==> src/rtl/instr_fetch_latch.sv <==
// Instruction fetch latch: assembles the ROM nibble stream into a stable OPR/OPA pair,
// captures the second byte of two-word instructions and flags the FIN indirect-fetch cycle.
module instr_fetch_latch #(
    parameter logic [2:0] M1_CYCLE   = 3'd3,
    parameter logic [2:0] M2_CYCLE   = 3'd4,
    parameter logic [2:0] LAST_CYCLE = 3'd7
) (
    input  logic       clk,
    input  logic       rst_n,
    input  logic [2:0] cycle,
    input  logic [3:0] rom_nibble,
    output logic [3:0] opr,
    output logic [3:0] opa,
    output logic       instr_valid,
    output logic [7:0] word2,
    output logic       word2_valid,
    output logic       second_cyc,
    output logic       fin_cyc,
    output logic       pc_hold
);

    typedef enum logic [1:0] {
        FETCH1 = 2'd0,
        FETCH2 = 2'd1,
        FIN    = 2'd2
    } state_t;

    state_t      state_r;
    logic [3:0]  nib_hi_r;
    logic [3:0]  opr_r;
    logic [3:0]  opa_r;
    logic        instr_valid_r;
    logic [7:0]  word2_r;
    logic        word2_valid_r;
    logic        need2_r;
    logic        needfin_r;
    logic        second_cyc_r;
    logic        fin_cyc_r;

    // JCN, FIM, JUN, JMS, ISZ carry a second byte
    function automatic logic is_two_word(input logic [3:0] op, input logic [3:0] arg);
        return (op == 4'd1) || (op == 4'd4) || (op == 4'd5) || (op == 4'd7) ||
               ((op == 4'd2) && (arg[0] == 1'b0));
    endfunction

    function automatic logic is_fin(input logic [3:0] op, input logic [3:0] arg);
        return (op == 4'd3) && (arg[0] == 1'b0);
    endfunction

    // Nibble capture, word assembly and fetch-state sequencing
    always_ff @(posedge clk or negedge rst_n) begin
        if (!rst_n) begin
            state_r       <= FETCH1;
            nib_hi_r      <= 4'd0;
            opr_r         <= 4'd0;
            opa_r         <= 4'd0;
            instr_valid_r <= 1'b0;
            word2_r       <= 8'd0;
            word2_valid_r <= 1'b0;
            need2_r       <= 1'b0;
            needfin_r     <= 1'b0;
            second_cyc_r  <= 1'b0;
            fin_cyc_r     <= 1'b0;
        end else begin
            instr_valid_r <= 1'b0;
            word2_valid_r <= 1'b0;

            if (cycle == M1_CYCLE) begin
                nib_hi_r <= rom_nibble;
            end

            if (cycle == M2_CYCLE) begin
                case (state_r)
                    FETCH1: begin
                        opr_r         <= nib_hi_r;
                        opa_r         <= rom_nibble;
                        instr_valid_r <= 1'b1;
                        need2_r       <= is_two_word(nib_hi_r, rom_nibble);
                        needfin_r     <= is_fin(nib_hi_r, rom_nibble);
                    end
                    FETCH2, FIN: begin
                        // second byte or indirect data; the first word stays on opr/opa
                        word2_r       <= {nib_hi_r, rom_nibble};
                        word2_valid_r <= 1'b1;
                    end
                    default: begin
                        word2_valid_r <= 1'b0;
                    end
                endcase
            end

            if (cycle == LAST_CYCLE) begin
                case (state_r)
                    FETCH1: begin
                        if (need2_r) begin
                            state_r      <= FETCH2;
                            second_cyc_r <= 1'b1;
                            fin_cyc_r    <= 1'b0;
                        end else if (needfin_r) begin
                            state_r      <= FIN;
                            second_cyc_r <= 1'b0;
                            fin_cyc_r    <= 1'b1;
                        end else begin
                            state_r      <= FETCH1;
                            second_cyc_r <= 1'b0;
                            fin_cyc_r    <= 1'b0;
                        end
                        need2_r   <= 1'b0;
                        needfin_r <= 1'b0;
                    end
                    default: begin
                        // FETCH2, FIN and any corrupted encoding return to a first-word fetch
                        state_r      <= FETCH1;
                        second_cyc_r <= 1'b0;
                        fin_cyc_r    <= 1'b0;
                        need2_r      <= 1'b0;
                        needfin_r    <= 1'b0;
                    end
                endcase
            end
        end
    end

    assign opr         = opr_r;
    assign opa         = opa_r;
    assign instr_valid = instr_valid_r;
    assign word2       = word2_r;
    assign word2_valid = word2_valid_r;
    assign second_cyc  = second_cyc_r;
    assign fin_cyc     = fin_cyc_r;
    assign pc_hold     = fin_cyc_r;

endmodule

==> config.mk <==
export PLATFORM = ihp-sg13g2
export DESIGN_NAME = instr_fetch_latch
export DESIGN_NICKNAME = d
export VERILOG_FILES = /design/src/rtl/instr_fetch_latch.sv
export SDC_FILE = /design/constraint.sdc
export NUM_CORES = 1
export LEC_CHECK = 0
export BUFFER_PORTS_ARGS = -buffer_cell sg13g2_buf_2
export CAP_MARGIN = 40
export CORE_UTILIZATION = 50
export CTS_CLUSTER_SIZE = 8
export DETAILED_ROUTE_END_ITERATION = 16
export GPL_ROUTABILITY_DRIVEN = 0
export GPL_TIMING_DRIVEN = 0
export PLACE_DENSITY = 0.78
export SYNTH_ARGS = -nofsm -noshare
export SYNTH_HDL_FRONTEND = slang
export SYNTH_SLANG_ARGS = --single-unit
export TNS_END_PERCENT = 1
==> constraint.sdc <==
create_clock -name clk -period 1.1 [get_ports clk]
set_input_delay 0 -clock clk [delete_from_list [all_inputs] [get_ports clk]]
set_output_delay 0 -clock clk [all_outputs]
set_load 0.05 [all_outputs]
==> ihp-sg13g2_excerpts/config.mk <==
# Excerpt of ihp-sg13g2/config.mk
# The design's config.mk overrides what is set with ?=.
export DONT_USE_CELLS += \
sg13g2_lgcp_1 \
sg13g2_sighold \
sg13g2_slgcp_1 \
sg13g2_dfrbp_2
export IO_PLACER_V ?= Metal2
export IO_PLACER_H ?= Metal3
export MIN_ROUTING_LAYER    ?= Metal2
export MAX_ROUTING_LAYER    ?= Metal5
==> ihp-sg13g2_excerpts/tech.lef <==
# Excerpt of ihp-sg13g2/lef/sg13g2_tech.lef
LAYER Metal2
  TYPE ROUTING ;
  DIRECTION VERTICAL ;
  PITCH 0.48 ;
  WIDTH 0.20 ;
END Metal2
LAYER Metal3
  TYPE ROUTING ;
  DIRECTION HORIZONTAL ;
  PITCH 0.42 ;
  WIDTH 0.20 ;
END Metal3
LAYER Metal4
  TYPE ROUTING ;
  DIRECTION VERTICAL ;
  PITCH 0.48 ;
  WIDTH 0.20 ;
END Metal4
LAYER Metal5
  TYPE ROUTING ;
  DIRECTION HORIZONTAL ;
  PITCH 0.42 ;
  WIDTH 0.20 ;
END Metal5
# Excerpt of ihp-sg13g2/lef/sg13g2_stdcell.lef
SITE CoreSite
  CLASS CORE ;
  SIZE 0.48 BY 3.78 ;
END CoreSite
==> ihp-sg13g2_excerpts/setRC.tcl <==
# Excerpt of ihp-sg13g2/setRC.tcl
# kohm/um and pF/um, for estimates until the routed wires are extracted.
set_layer_rc -layer Metal2 -resistance 2.53519E-03 -capacitance 1.69121E-04
set_layer_rc -layer Metal3 -resistance 1.54329E-03 -capacitance 1.82832E-04
set_layer_rc -layer Metal4 -resistance 6.31424E-04 -capacitance 1.66454E-04
set_layer_rc -layer Metal5 -resistance 6.84051E-04 -capacitance 8.57431E-05
set_wire_rc -signal -resistance 2.07259E-03 -capacitance 1.73072E-04
set_wire_rc -clock -resistance 2.48603E-03 -capacitance 1.44812E-04
==> ihp-sg13g2_excerpts/cells.lib <==
/* Excerpt of the cell library that the flow read, with its values unchanged. Cells: for some kinds
   of gate, the type with the most instances after synthesis (run 1). Some cells of the worst setup
   path after synthesis (run 1) are included. Some of that path's arcs have their delay table, with
   only the index points near the path's slews and loads. Where several tables fit an arc's edges,
   the slowest sets its delay; tables that set no delay on this path are left out. Other cells,
   attributes and tables are omitted. */
/* ihp-sg13g2/lib/sg13g2_stdcell_typ_1p20V_25C.lib */
library (sg13g2_stdcell_typ_1p20V_25C) {
  delay_model : table_lookup;
  capacitive_load_unit (1,pf);
  leakage_power_unit : "1pW";
  time_unit : "1ns";
  voltage_unit : "1V";
  input_threshold_pct_fall : 50;
  input_threshold_pct_rise : 50;
  nom_temperature : 25;
  nom_voltage : 1.2;
  output_threshold_pct_fall : 50;
  output_threshold_pct_rise : 50;
  slew_lower_threshold_pct_fall : 20;
  slew_lower_threshold_pct_rise : 20;
  slew_upper_threshold_pct_fall : 80;
  slew_upper_threshold_pct_rise : 80;
  operating_conditions (sg13g2_stdcell_typ_1p20V_25C) {
    process : 1;
    temperature : 25;
    voltage : 1.2;
  }
  lu_table_template (TIMING_DELAY_7x7ds1) {
    variable_1 : input_net_transition;
    variable_2 : total_output_net_capacitance;
  }
  cell (sg13g2_buf_2) {
    area : 9.072;
    pin (X) {
      direction : "output";
      function : "A";
      max_capacitance : 0.6;
      timing () {
        related_pin : "A";
        timing_sense : positive_unate;
        timing_type : combinational;
        cell_rise (TIMING_DELAY_7x7ds1) {
          index_1 ("0.0186, 0.0966, 0.174");
          index_2 ("0.001, 0.0468");
          values ( \
            "0.0560683, 0.126202", \
            "0.0935084, 0.164723", \
            "0.117733, 0.190429" \
          );
        }
      }
    }
    pin (A) {
      direction : "input";
      capacitance : 0.00261926;
      rise_capacitance : 0.002663;
      fall_capacitance : 0.00257552;
    }
  }
  cell (sg13g2_dfrbpq_1) {
    area : 48.9888;
    cell_leakage_power : 510.516;
    pin (Q) {
      direction : "output";
      function : "IQ";
      max_capacitance : 0.3;
      timing () {
        related_pin : "CLK";
        timing_sense : non_unate;
        timing_type : rising_edge;
        cell_rise (TIMING_DELAY_7x7ds1) {
          index_1 ("0.0186, 0.0966, 0.174");
          index_2 ("0.039, 0.0648, 0.108");
          values ( \
            "0.264872, 0.336742, 0.456284", \
            "0.303134, 0.374646, 0.494267", \
            "0.328671, 0.400172, 0.519756" \
          );
        }
      }
    }
    pin (CLK) {
      direction : "input";
      capacitance : 0.00276968;
      rise_capacitance : 0.00296935;
      fall_capacitance : 0.00253673;
    }
    pin (D) {
      direction : "input";
      capacitance : 0.00141962;
      rise_capacitance : 0.00140953;
      fall_capacitance : 0.00142972;
    }
    pin (RESET_B) {
      direction : "input";
      capacitance : 0.00508666;
      rise_capacitance : 0.00509659;
      fall_capacitance : 0.00507838;
    }
    ff (IQ,IQN) {
      clear : "RESET_B'";
      clocked_on : "CLK";
      next_state : "D";
    }
  }
  cell (sg13g2_inv_1) {
    area : 5.4432;
    cell_leakage_power : 63.0032;
    pin (Y) {
      direction : "output";
      function : "!(A)";
      max_capacitance : 0.3;
    }
    pin (A) {
      direction : "input";
      capacitance : 0.00286745;
      rise_capacitance : 0.0029192;
      fall_capacitance : 0.00281571;
    }
  }
  cell (sg13g2_mux2_1) {
    area : 18.144;
    cell_leakage_power : 246.339;
    pin (X) {
      direction : "output";
      function : "(!S*A0)+(S*A1)";
      max_capacitance : 0.3;
      timing () {
        related_pin : "S";
        timing_sense : negative_unate;
        timing_type : combinational;
        when : "(A0 * !A1)";
        cell_fall (TIMING_DELAY_7x7ds1) {
          index_1 ("0.0186, 0.0966");
          index_2 ("0.001, 0.0234");
          values ( \
            "0.138607, 0.204684", \
            "0.171992, 0.237997" \
          );
        }
      }
    }
    pin (A0) {
      direction : "input";
      capacitance : 0.00278055;
      rise_capacitance : 0.00282301;
      fall_capacitance : 0.00273808;
    }
    pin (A1) {
      direction : "input";
      capacitance : 0.00288461;
      rise_capacitance : 0.0029269;
      fall_capacitance : 0.00284232;
    }
    pin (S) {
      direction : "input";
      capacitance : 0.00505031;
      rise_capacitance : 0.00509659;
      fall_capacitance : 0.00500403;
    }
  }
  cell (sg13g2_nand2_1) {
    area : 7.2576;
    cell_leakage_power : 81.2456;
    pin (Y) {
      direction : "output";
      function : "!(A*B)";
      max_capacitance : 0.3;
    }
    pin (A) {
      direction : "input";
      capacitance : 0.00288593;
      rise_capacitance : 0.00292764;
      fall_capacitance : 0.00284422;
    }
    pin (B) {
      direction : "input";
      capacitance : 0.00297812;
      rise_capacitance : 0.00309603;
      fall_capacitance : 0.0028602;
    }
  }
  cell (sg13g2_nor3_1) {
    area : 9.072;
    pin (Y) {
      direction : "output";
      function : "!(A+B+C)";
      max_capacitance : 0.3;
      timing () {
        related_pin : "C";
        timing_sense : negative_unate;
        timing_type : combinational;
        cell_rise (TIMING_DELAY_7x7ds1) {
          index_1 ("0.0186, 0.0966");
          index_2 ("0.001, 0.0234, 0.039");
          values ( \
            "0.05497, 0.255903, 0.392517", \
            "0.079928, 0.28532, 0.42247" \
          );
        }
      }
    }
    pin (A) {
      direction : "input";
      capacitance : 0.00301098;
      rise_capacitance : 0.00297013;
      fall_capacitance : 0.00305182;
    }
    pin (B) {
      direction : "input";
      capacitance : 0.00302226;
      rise_capacitance : 0.00301265;
      fall_capacitance : 0.00303188;
    }
    pin (C) {
      direction : "input";
      capacitance : 0.00289876;
      rise_capacitance : 0.00297618;
      fall_capacitance : 0.00282134;
    }
  }
  cell (sg13g2_o21ai_1) {
    area : 9.072;
    cell_leakage_power : 126.64;
    pin (Y) {
      direction : "output";
      function : "!((A1+A2)*B1)";
      max_capacitance : 0.3;
    }
    pin (A1) {
      direction : "input";
      capacitance : 0.00337155;
      rise_capacitance : 0.00346418;
      fall_capacitance : 0.00327892;
    }
    pin (A2) {
      direction : "input";
      capacitance : 0.0033406;
      rise_capacitance : 0.00352754;
      fall_capacitance : 0.00315366;
    }
    pin (B1) {
      direction : "input";
      capacitance : 0.00320963;
      rise_capacitance : 0.00329962;
      fall_capacitance : 0.00311964;
    }
  }
  cell (sg13g2_xnor2_1) {
    area : 14.5152;
    pin (Y) {
      direction : "output";
      function : "!(A^B)";
      max_capacitance : 0.3;
      timing () {
        related_pin : "A";
        timing_sense : non_unate;
        timing_type : combinational;
        cell_fall (TIMING_DELAY_7x7ds1) {
          index_1 ("0.0966, 0.174, 0.3294");
          index_2 ("0.001, 0.0234");
          values ( \
            "0.0771565, 0.180533", \
            "0.0959418, 0.212407", \
            "0.121883, 0.265173" \
          );
        }
      }
    }
    pin (A) {
      direction : "input";
      capacitance : 0.00562179;
      rise_capacitance : 0.00565498;
      fall_capacitance : 0.0055886;
    }
    pin (B) {
      direction : "input";
      capacitance : 0.00508831;
      rise_capacitance : 0.00510961;
      fall_capacitance : 0.00506701;
    }
  }
}
==> Use of the excerpt's cells after synthesis (run 1) <==
{ "synth_cells_by_type": {"columns": ["lib_cell", "count", "total_area_um2"], "rows": [
  ["dfrbpq_1", 26, 1273.7],
  ["mux2_1", 17, 308.4],
  ["o21ai_1", 6, 54.4],
  ["nand2_1", 6, 43.5],
  ["inv_1", 5, 27.2],
  ["nor3_1", 2, 18.1],
  ["xnor2_1", 1, 14.5],
  ["buf_2", 1, 9.1],
  ["types not in the excerpt (12)", 16, 186.9],
  ["all cells", 80, 1936.0]
]} }

==> Slew, load and delay along the worst setup path after synthesis (run 1) <==
OpenSTA, ideal clock, no wires.
{ "synth_path_start": {"path_type": "reg2reg", "launch_clk_at_ns": 0.0000} }
{ "synth_path_arcs": {"columns": ["lib_cell", "arc", "edge_in_out", "in_slew_ns", "fanout", "output_load_pF", "cell_delay_ns", "out_arrival_ns"], "rows": [
  ["dfrbpq_1", "CLK->Q", "rise->rise", 0.0000, 5, 0.0673, 0.3346, 0.3346],
  ["xnor2_1", "A->Y", "rise->fall", 0.2790, 1, 0.0028, 0.1244, 0.4590],
  ["nor3_1", "C->Y", "fall->rise", 0.0650, 1, 0.0027, 0.0849, 0.5439],
  ["buf_2", "A->X", "rise->rise", 0.0803, 9, 0.0422, 0.1495, 0.6934],
  ["mux2_1", "S->X", "rise->fall", 0.0957, 1, 0.0014, 0.1729, 0.8663]
]} }
{ "synth_path_end": {"arrival_time_ns": 0.8663, "required_ns": 0.9766, "slack_ns": 0.1104} }

==> results of run 1 <==
-- critical path: stages (launching register included) --
cell	delay [ns]
dfrbpq_1	0.25
nor4_2	0.14
buf_2	0.13
buf_8	0.08
buf_4	0.12
mux2_1	0.17
-- where the power goes --
group          switching, µW  internal, µW
Clock                    177          96.8
Sequential               106          1650
Combinational            573           303
-- synth_stat cells --
master    count  share of area [%]
a221oi_1      1               0.75
buf_8         1                1.2
inv_1         5                1.4
nor3_1        2               0.94
nor4_2        1                1.1
xnor2_1       1               0.75
nand2_1       6                2.2
mux2_1       17                 16
nand4_1       1               0.56
buf_2         1               0.47
nand2b_2      1               0.75
buf_1         1               0.37
a21oi_1       1               0.47
nand2_2       1               0.56
nor2_1        3                1.1
nand3_1       2               0.94
o21ai_1       6                2.8
nand2b_1      1               0.47
nand3b_1      2                1.3
dfrbpq_1     26                 66
-- path summary, 6_finish.rpt --
| kind | startpoint | end | slack, ns | cells past startpoint |
|---|---|---|---|---|
| worst max-delay path | state_r[1] | opr[1] | 0.09 | 5 |
| worst max register to register | state_r[1] | opr[1] | 0.09 | 5 |
| min in group asynchronous | rst_n | word2[2] | 0.13 | 2 |
| worst min-delay path | cycle[1] | word2_valid | 0.04 | 3 |
| worst min register to register | word2[7] | word2[7] | 0.33 | 1 |
| max in group asynchronous | rst_n | nib_hi_r[1] | 0.42 | 4 |
-- routing by layer --
metal   vias to the layer above  global-route usage, %  part of all wire, %  wire length [µm]
Metal3                        6                  7.731                   41              1397
Metal5                        -                      0                    0                 0
Metal1                      394                      -                    -                 -
Metal2                      325                  14.35                   58              1976
Metal4                        0                      0                 0.53                18
-- per-stage QoR --
| stage | cells | total power (µW) | setup WS [ns] |
|---|---|---|---|
| finish | 128 | 2905 | 0.09171 |
| global route | 128 | 3023 | 0.03862 |
| CTS | 126 | 2930 | 0.02062 |
| detailed placement | 115 | 2656 | -0.1098 |
| global placement | 109 | 2618 | 0.1937 |
| floorplan | 80 | 2365 | 0.1104 |
-- flip-flops by register name (all words and copies together) (netlist names) --
signal and flops:
instr_valid 1, need2_r 1, needfin_r 1, nib_hi_r 4, opa 4, opr 4, state_r 2, word2 8
word2_valid 1
-- timing repair --
action,CTS,global route
gates resized for setup,3,1
pin swaps,1,1
endpoints found under the setup margin,16,10
hold endpoints to repair,5,0
hold buffers,4,0
setup buffers,0,2
-- cells by family after synthesis --
logic type / Yosys count / share of synthesized area [%]
XOR/XNOR: 1 / 0.7498
buffers and inverters: 8 / 3.468
flip-flops: 26 / 65.79
AO/OA/AOI/OAI: 8 / 4.030
AND/OR/NAND/NOR: 20 / 10.03
multiplexers: 17 / 15.93
-- area by class of cell --
class / instances / area, µm²
Buffer: 3 / 39.92
Clock buffer: 5 / 45.36
Clock inverter: 2 / 10.89
Fill cell: 187 / 1350
Inverter: 5 / 27.22
Multi-Input combinational cell: 46 / 595.1
Sequential cell: 26 / 1274
Timing Repair Buffer: 41 / 402.8
==> reports/qor.csv, run 1 <==
stage,metric,value,unit
clock_network,clock transition at the registers of the reported paths,0.07,ns
floorplan,Tapcells,0,
clock_network,TritonCTS clock tree,done,
layout,Area Overhead vs Synth,23.71,%
routing,antenna-violating nets left,0,
clock_network,worst skew pair latency,0.19,ns
floorplan,die area,9453,µm²
timing,Final Hold Fails,0,
placed_design,Buffers on Ports,29,
timing,RSZ-0062 raised after global routing,no,
setup_path,crit path capture type,flop,
routing,DR iter-0 viols,39,
synthesis,warning count from the yosys run,1,
setup_path,Worst Path Max Fanout,8,
global_route,"Remaining Overflow, GRT",0,
synthesis,post-synthesis cell count,80,
floorplan,Core ar.,3745,µm²
global_route,vias in the first global route,795,
hold_path,worst hold-check path type,in -> reg,
layout,"commonest non-fill, non-tap cells in the layout","36 x buf_2, 26 x dfrbpq_1, 17 x mux2_1, 7 x inv_1",
timing,fin crit share,91.66,%
timing,slew margin rel.,88.87,%
global_route,GRT Util Overall,5.297,%
run_status,status,"finished, final reports clean",
clock_network,CTS max path bufs,2,
routing,TritonRoute pass-1 iters,4,
routing,DRT Wirelength,3392,µm
timing,final sum of negative setup slack,0,ns
routing,vias per std cell,5.664,
timing,pins over their fanout limit,0,
global_route,antenna violations before repair,0,
clock_network,root buffer cell,buf_2,
synthesis,"Seq/Total Area, Yosys",65.79,%
layout,diode count,0,
placed_design,HPWL after DPL,2678,µm
floorplan,initial core utilization,51.70,%
clock_network,clock sink count,26,
timing,worst-margin pin slew,0.2790,ns
routing,vias,725,
synthesis,synthesized net count,89,
layout,post-layout net count,137,
layout,Finished Cell Area,2395,µm²
synthesis,"Distinct cells, synth",20,
clock_network,H-tree Lvls,2,
routing,post-route DRC violation count,0,
run,# Max-Cap Violations,0,
routing,wire per inst,26.50,µm
synthesis,register bit count reported by yosys,26,
placed_design,area post-placement,2243,µm²
timing,FMAX,0.9918,GHz
timing,clock skew,0.007665,ns
synthesis,Synth Cell Area,1936,µm²
setup_path,CP Data Arrival Time,1.09,ns
setup_path,kind of critical path,reg -> reg,
setup_path,CP startpoint kind,flop,
clock_network,TritonCTS Buffers,5,
timing,Final min period,1.008,ns
global_route,first-pass GRT wire length,5313,µm
timing,Hold WS,0.03842,ns
floorplan,Site Rows,16,
timing,# setup viols final,0,
power_and_ir_drop,PwrDens,1213,nW/µm²
layout,"most common cell after layout, fill and taps aside",buf_2,
layout,final core occ,63.95,%
timing,Final Slew Violations,0,
layout,fraction of layout cells with a size suffix above 1,32.81,%
floorplan,# IOs,30,
setup_path,Worst EP required,1.18,ns
floorplan,Die W,97.23,µm
floorplan,Die Y,97.23,µm
global_route,largest net degree at the start of global routing,9,
power_and_ir_drop,Leakage,0.09928,µW
synthesis,mean area per synthesized cell,24.20,µm²
power_and_ir_drop,VDD IR-drop max,5460,µV
Power figures use the tool's default switching activity.
==> run 2, diff against run 1 <==
- CORE_MARGIN: not set -> 30
==> reports/qor.csv, run 2 (synthesis results as in run 1) <==
stage,metric,value,unit,change
run_status,status,"finished, final reports clean",,
floorplan,Tapcells,0,,unchanged
layout,diode count,0,,unchanged
floorplan,Die Y,122.2,µm,+26%
layout,Area Overhead vs Synth,22.96,%,
placed_design,Buffers on Ports,29,,unchanged
setup_path,crit path capture type,flop,,
clock_network,root buffer cell,buf_2,,
power_and_ir_drop,VDD IR-drop max,5282,µV,-3.3%
floorplan,# IOs,30,,unchanged
global_route,"Remaining Overflow, GRT",0,,unchanged
run,# Max-Cap Violations,0,,unchanged
setup_path,Worst path top cell family by delay,buffers and inverters,,
hold_path,worst hold-check path type,in -> reg,,
routing,TritonRoute pass-1 iters,4,,unchanged
timing,fin crit share,90.28,%,-1.4 points
routing,wire length on Metal2,2080,µm,+5.3%
placed_design,Placed Cells,115,,unchanged
routing,antenna-violating nets left,0,,unchanged
floorplan,Site Rows,16,,unchanged
floorplan,die area,14940,µm²,+58%
setup_path,Crit path depth,4,,-1
hold_path,Hold Path Stages,3,,unchanged
setup_path,CP Cell Sequence,nor4_2 > buf_8 > buf_2 > mux2_1,,
setup_path,CP max stage cell,dfrbpq_1,,
timing,FMAX,1.007,GHz,+1.5%
clock_network,CTS max path bufs,2,,unchanged
layout,"commonest non-fill, non-tap cells in the layout","36 x buf_2, 26 x dfrbpq_1, 17 x mux2_1, 7 x inv_1",,
timing,worst-margin pin slew,0.2856,ns,+0.006628 ns
clock_network,clock transition at the registers of the reported paths,0.07,ns,about the same
setup_path,CP Data Arrival Time,1.08,ns,about the same
global_route,first-pass GRT wire length,5148,µm,-3.1%
routing,vias per std cell,5.598,,-1.2%
setup_path,kind of critical path,reg -> reg,,
timing,slew margin rel.,88.61,%,-0.26 points
layout,fraction of layout cells with a size suffix above 1,32.28,%,-0.53 points
timing,Final min period,0.9931,ns,-0.01522 ns
power_and_ir_drop,Total Power,2906,µW,about the same
setup_path,Worst Path Max Fanout,8,,unchanged
global_route,largest net degree at the start of global routing,9,,unchanged
routing,DRT Wirelength,3546,µm,+4.5%
setup_path,CP startpoint kind,flop,,
layout,post-layout net count,136,,-0.73%
setup_path,R2R cell count,4,,-1
floorplan,initial core utilization,51.70,%,unchanged
setup_path,Worst EP required,1.19,ns,about the same
routing,routed wl Metal3,1466,µm,+4.9%
clock_network,H-tree Lvls,2,,unchanged
floorplan,Core ar.,3745,µm²,unchanged
global_route,GRT Util Overall,3.377,%,-1.9 points
global_route,vias in the first global route,776,,-2.4%
layout,"most common cell after layout, fill and taps aside",buf_2,,
timing,Final Hold Fails,0,,unchanged
routing,vias,711,,-1.9%
floorplan,Die W,122.2,µm,+26%
routing,wire per inst,27.92,µm,+5.4%
layout,max reg flops,8,,unchanged
setup_path,CP Buf/Inv Count,2,,-1
routing,DR iter-0 viols,33,,-15%
clock_network,worst skew pair latency,0.20,ns,about the same
clock_network,TritonCTS clock tree,done,,
routing,post-route DRC violation count,0,,unchanged
placed_design,HPWL after DPL,2845,µm,+6.2%
power_and_ir_drop,PwrDens,1221,nW/µm²,+0.65%
routing,Metal4 WL,0,µm,-100%
clock_network,clock sink count,26,,unchanged
timing,clock skew,0.006296,ns,-0.001370 ns
timing,pins over their fanout limit,0,,unchanged
power_and_ir_drop,Leakage,0.1001,µW,+0.80%
clock_network,TritonCTS Buffers,5,,unchanged
layout,Post-Layout Cell Count,127,,-0.78%
timing,# setup viols final,0,,unchanged
setup_path,CP max stage delay,0.25,ns,about the same
timing,Final Slew Violations,0,,unchanged
global_route,antenna violations before repair,0,,unchanged
timing,RSZ-0062 raised after global routing,no,,
-- run 2: power by group --
part           internal [µW]  switching (µW)
combinational            302             576
sequential              1650            99.9
clock                   96.8             183
-- run 2: path summary, 6_finish.rpt --
kind	from	to	slack, ns
min in group asynchronous	rst_n	state_r[1]	0.12
hold reg to reg	needfin_r	needfin_r	0.32
setup / recovery	state_r[1]	opr[1]	0.11
setup reg to reg	state_r[1]	opr[1]	0.11
max in group asynchronous	rst_n	instr_valid	0.45
hold / removal	cycle[1]	word2_valid	0.04
-- run 2: area by class of cell --
type                            count  area (µm²)
Multi-Input combinational cell     46       595.1
Clock buffer                        5       45.36
Timing Repair Buffer               40       388.3
Sequential cell                    26        1274
Inverter                            5       27.22
Buffer                              3       39.92
Clock inverter                      2       10.89
Fill cell                         187        1364
-- run 2: routing by layer --
| metal | GRT usage (%) | part of all wire [%] |
|---|---|---|
| Metal2 | 9.053 | 59 |
| Metal4 | 0 | 0 |
| Metal5 | 0 | 0 |
| Metal3 | 4.946 | 41 |
-- run 2: worst register-to-register path: cells and delay by family (launching register included) --
| family | cells | stage delay [ns] |
|---|---|---|
| buf+inv | 2 | 0.27 |
| flops | 1 | 0.25 |
| mux | 1 | 0.19 |
| simple gates | 1 | 0.18 |
-- run 2: what timing repair did --
item	CTS	global route
resized for setup	2	1
pin swaps	0	1
setup buffers	0	1
hold buffers	4	0
endpoints found under the hold margin	10	0
endpoints found under the setup margin	16	9
-- run 2: stage by stage --
step                util (%)  setup WS [ns]  hold WS, ns  instance area, µm²  setup TNS [ns]
floorplan                  -         0.1104      0.09557                1936               0
global placement       58.72         0.1930       0.1789                2199               0
detailed placement     59.88       -0.07368       0.1836                2243         -0.6532
CTS                    63.23       0.008780      0.02405                2368               0
global route           63.57        0.03833      0.02570                2380               0
finish                 63.57         0.1069      0.03569                2380               0
==> run 3, diff against run 2 <==
- CORE_MARGIN: 30 -> 20
==> reports/qor.csv, run 3 (synthesis results as in run 1) <==
stage,metric,value,unit,change
hold_path,Worst Hold End,word2_valid,,
global_route,"Remaining Overflow, GRT",0,,unchanged
hold_path,Hold Path Stages,4,,+1
clock_network,CTS max path bufs,2,,unchanged
layout,Finished Cell Area,2400,µm²,+0.84%
timing,FMAX,0.9620,GHz,-4.5%
floorplan,Site Rows,15,,-1
floorplan,die area,10450,µm²,-30%
floorplan,Core ar.,3511,µm²,-6.3%
timing,fin crit share,94.50,%,+4.2 points
layout,Post-Layout Cell Count,129,,+1.6%
routing,TritonRoute pass-1 iters,5,,+1
clock_network,TritonCTS Buffers,5,,unchanged
setup_path,kind of critical path,in -> reg,,
layout,post-layout net count,138,,+1.5%
routing,vias per std cell,5.705,,+1.9%
routing,antenna-violating nets left,0,,unchanged
setup_path,Worst Setup SP,cycle[1],,
setup_path,CP max stage cell,dlygate4sd3_1,,
setup_path,CP Cell Sequence,dlygate4sd3_1 > buf_2 > nor4_2 > buf_8 > buf_2 > mux2_1,,
setup_path,r2r endpoint,opr[1],,
layout,"most common cell after layout, fill and taps aside",buf_2,,
global_route,largest net degree at the start of global routing,9,,unchanged
floorplan,initial core utilization,55.14,%,+3.4 points
hold_path,worst hold-check path type,in -> reg,,
setup_path,Worst Path Max Fanout,8,,unchanged
setup_path,CP Buf/Inv Count,4,,+2
setup_path,Worst path top cell family by delay,buffers and inverters,,
clock_network,worst skew pair latency,0.20,ns,about the same
global_route,GRT Util Overall,4.717,%,+1.3 points
layout,"commonest non-fill, non-tap cells in the layout","37 x buf_2, 25 x dfrbpq_1, 17 x mux2_1, 7 x inv_1, 7 x buf_1",,
timing,slew margin rel.,87.65,%,-0.95 points
routing,DRT Wirelength,3401,µm,-4.1%
run_status,status,"finished, final reports clean",,
global_route,vias in the first global route,805,,+3.7%
global_route,antenna violations before repair,0,,unchanged
layout,fraction of layout cells with a size suffix above 1,32.56,%,+0.27 points
setup_path,CP Data Arrival Time,1.12,ns,+0.04 ns
setup_path,Worst EP required,1.18,ns,about the same
clock_network,H-tree Lvls,2,,unchanged
routing,vias,736,,+3.5%
timing,Hold WS,0.04335,ns,+0.007657 ns
power_and_ir_drop,Leakage,0.08626,µW,-14%
placed_design,Buffers on Ports,29,,unchanged
clock_network,clock transition at the registers of the reported paths,0.07,ns,about the same
placed_design,HPWL after DPL,2652,µm,-6.8%
routing,DR iter-0 viols,20,,-39%
clock_network,root buffer cell,buf_2,,
timing,RSZ-0062 raised after global routing,no,,
clock_network,clock sink count,26,,unchanged
layout,diode count,0,,unchanged
timing,Final Slew Violations,0,,unchanged
timing,Final min period,1.040,ns,+0.04645 ns
floorplan,# IOs,30,,unchanged
setup_path,reg2reg start,state_r[1],,
timing,Final Hold Fails,0,,unchanged
layout,max reg flops,8,,unchanged
setup_path,crit path capture type,flop,,
run,# Max-Cap Violations,0,,unchanged
global_route,first-pass GRT wire length,5342,µm,+3.8%
placed_design,Placed Cells,116,,+0.87%
floorplan,Die Y,102.2,µm,-16%
setup_path,"reg-to-reg slack, setup",0.08,ns,-0.03 ns
floorplan,Tapcells,0,,unchanged
setup_path,most frequent CP cell,buf_2,,
setup_path,CP max stage delay,0.36,ns,+0.11 ns
routing,wire per inst,26.36,µm,-5.6%
hold_path,origin of the worst min-delay path,cycle[2],,
layout,Area Overhead vs Synth,23.99,%,
power_and_ir_drop,VDD IR-drop max,9957,µV,+88%
setup_path,R2R cell count,4,,unchanged
placed_design,area post-placement,2250,µm²,+0.32%
routing,post-route DRC violation count,0,,unchanged
floorplan,Die W,102.2,µm,-16%
timing,clock skew,0.009345,ns,+0.003050 ns
clock_network,TritonCTS clock tree,done,,
timing,# setup viols final,0,,unchanged
power_and_ir_drop,PwrDens,1212,nW/µm²,-0.68%
timing,worst-margin pin slew,0.3096,ns,+0.02392 ns
timing,pins over their fanout limit,0,,unchanged
power_and_ir_drop,Total Power,2910,µW,+0.15%
setup_path,CP startpoint kind,primary input,,
layout,fill count,162,,-13%
==> run 3: changes by cell type in the layout (fill, tap and decap cells not counted), sizes merged <==
| cell | delta |
|---|---|
| dlygate4sd3 | +1 |
| buf | +1 |
==> run 3: worst max-delay path by stage <==
stage / depth (start not counted) / to / slack (ns)
floorplan: 4 / word2[0] / 0.11
global placement: 4 / word2[2] / 0.20
detailed placement: 4 / opa[0] / -0.08
CTS: 4 / opa[3] / 0.006
global route: 4 / opr[0] / 0.02
finish: 6 / opr[1] / 0.06
==> run 3: layout make-up <==
cell class	instances	area, µm²	area share (%)
clock buffers	5	45.36	1.890
repair buffers	42	406.4	16.93
inverters	5	27.22	1.134
plain buffers	3	39.92	1.663
clock inverters	2	10.89	0.4535
multi-input cells	46	595.1	24.79
flip-flops and latches	26	1276	53.14
==> run 3: per-stage QoR <==
step                utilization [%]  TNS (ns)  setup slack, ns
floorplan                         -         0           0.1104
global placement              62.64         0           0.1956
global route                  68.37         0          0.02360
finish                        68.37         0          0.06049
detailed placement            64.08   -0.6167         -0.08497
CTS                           67.65         0         0.005795
==> run 3: what timing repair did <==
action | CTS | global route
hold endpoints to repair | 8 | 1
gates resized for setup | 2 | 1
endpoints found under the setup margin | 12 | 8
hold buffers | 4 | 1
pin swaps | 1 | 1
setup buffers | 0 | 1
==> run 3: routing by layer <==
layer / GRT usage (%) / routed length [µm] / vias up
Metal1: - / - / 395
Metal2: 11.55 / 1794 / 330
Metal3: 7.798 / 1556 / 11
Metal4: 0 / 51 / 0
Metal5: 0 / 0 / -
==> run 3: power by group <==
group	internal [µW]	switching, µW
clock network	97.0	186
registers	1650	106
logic	303	570
total	2050	861
==> run 3: worst register-to-register path, stage by stage (launching register included) <==
cell,delay [ns]
dfrbpq_2,0.23
nor4_2,0.21
buf_8,0.13
buf_2,0.15
mux2_1,0.19
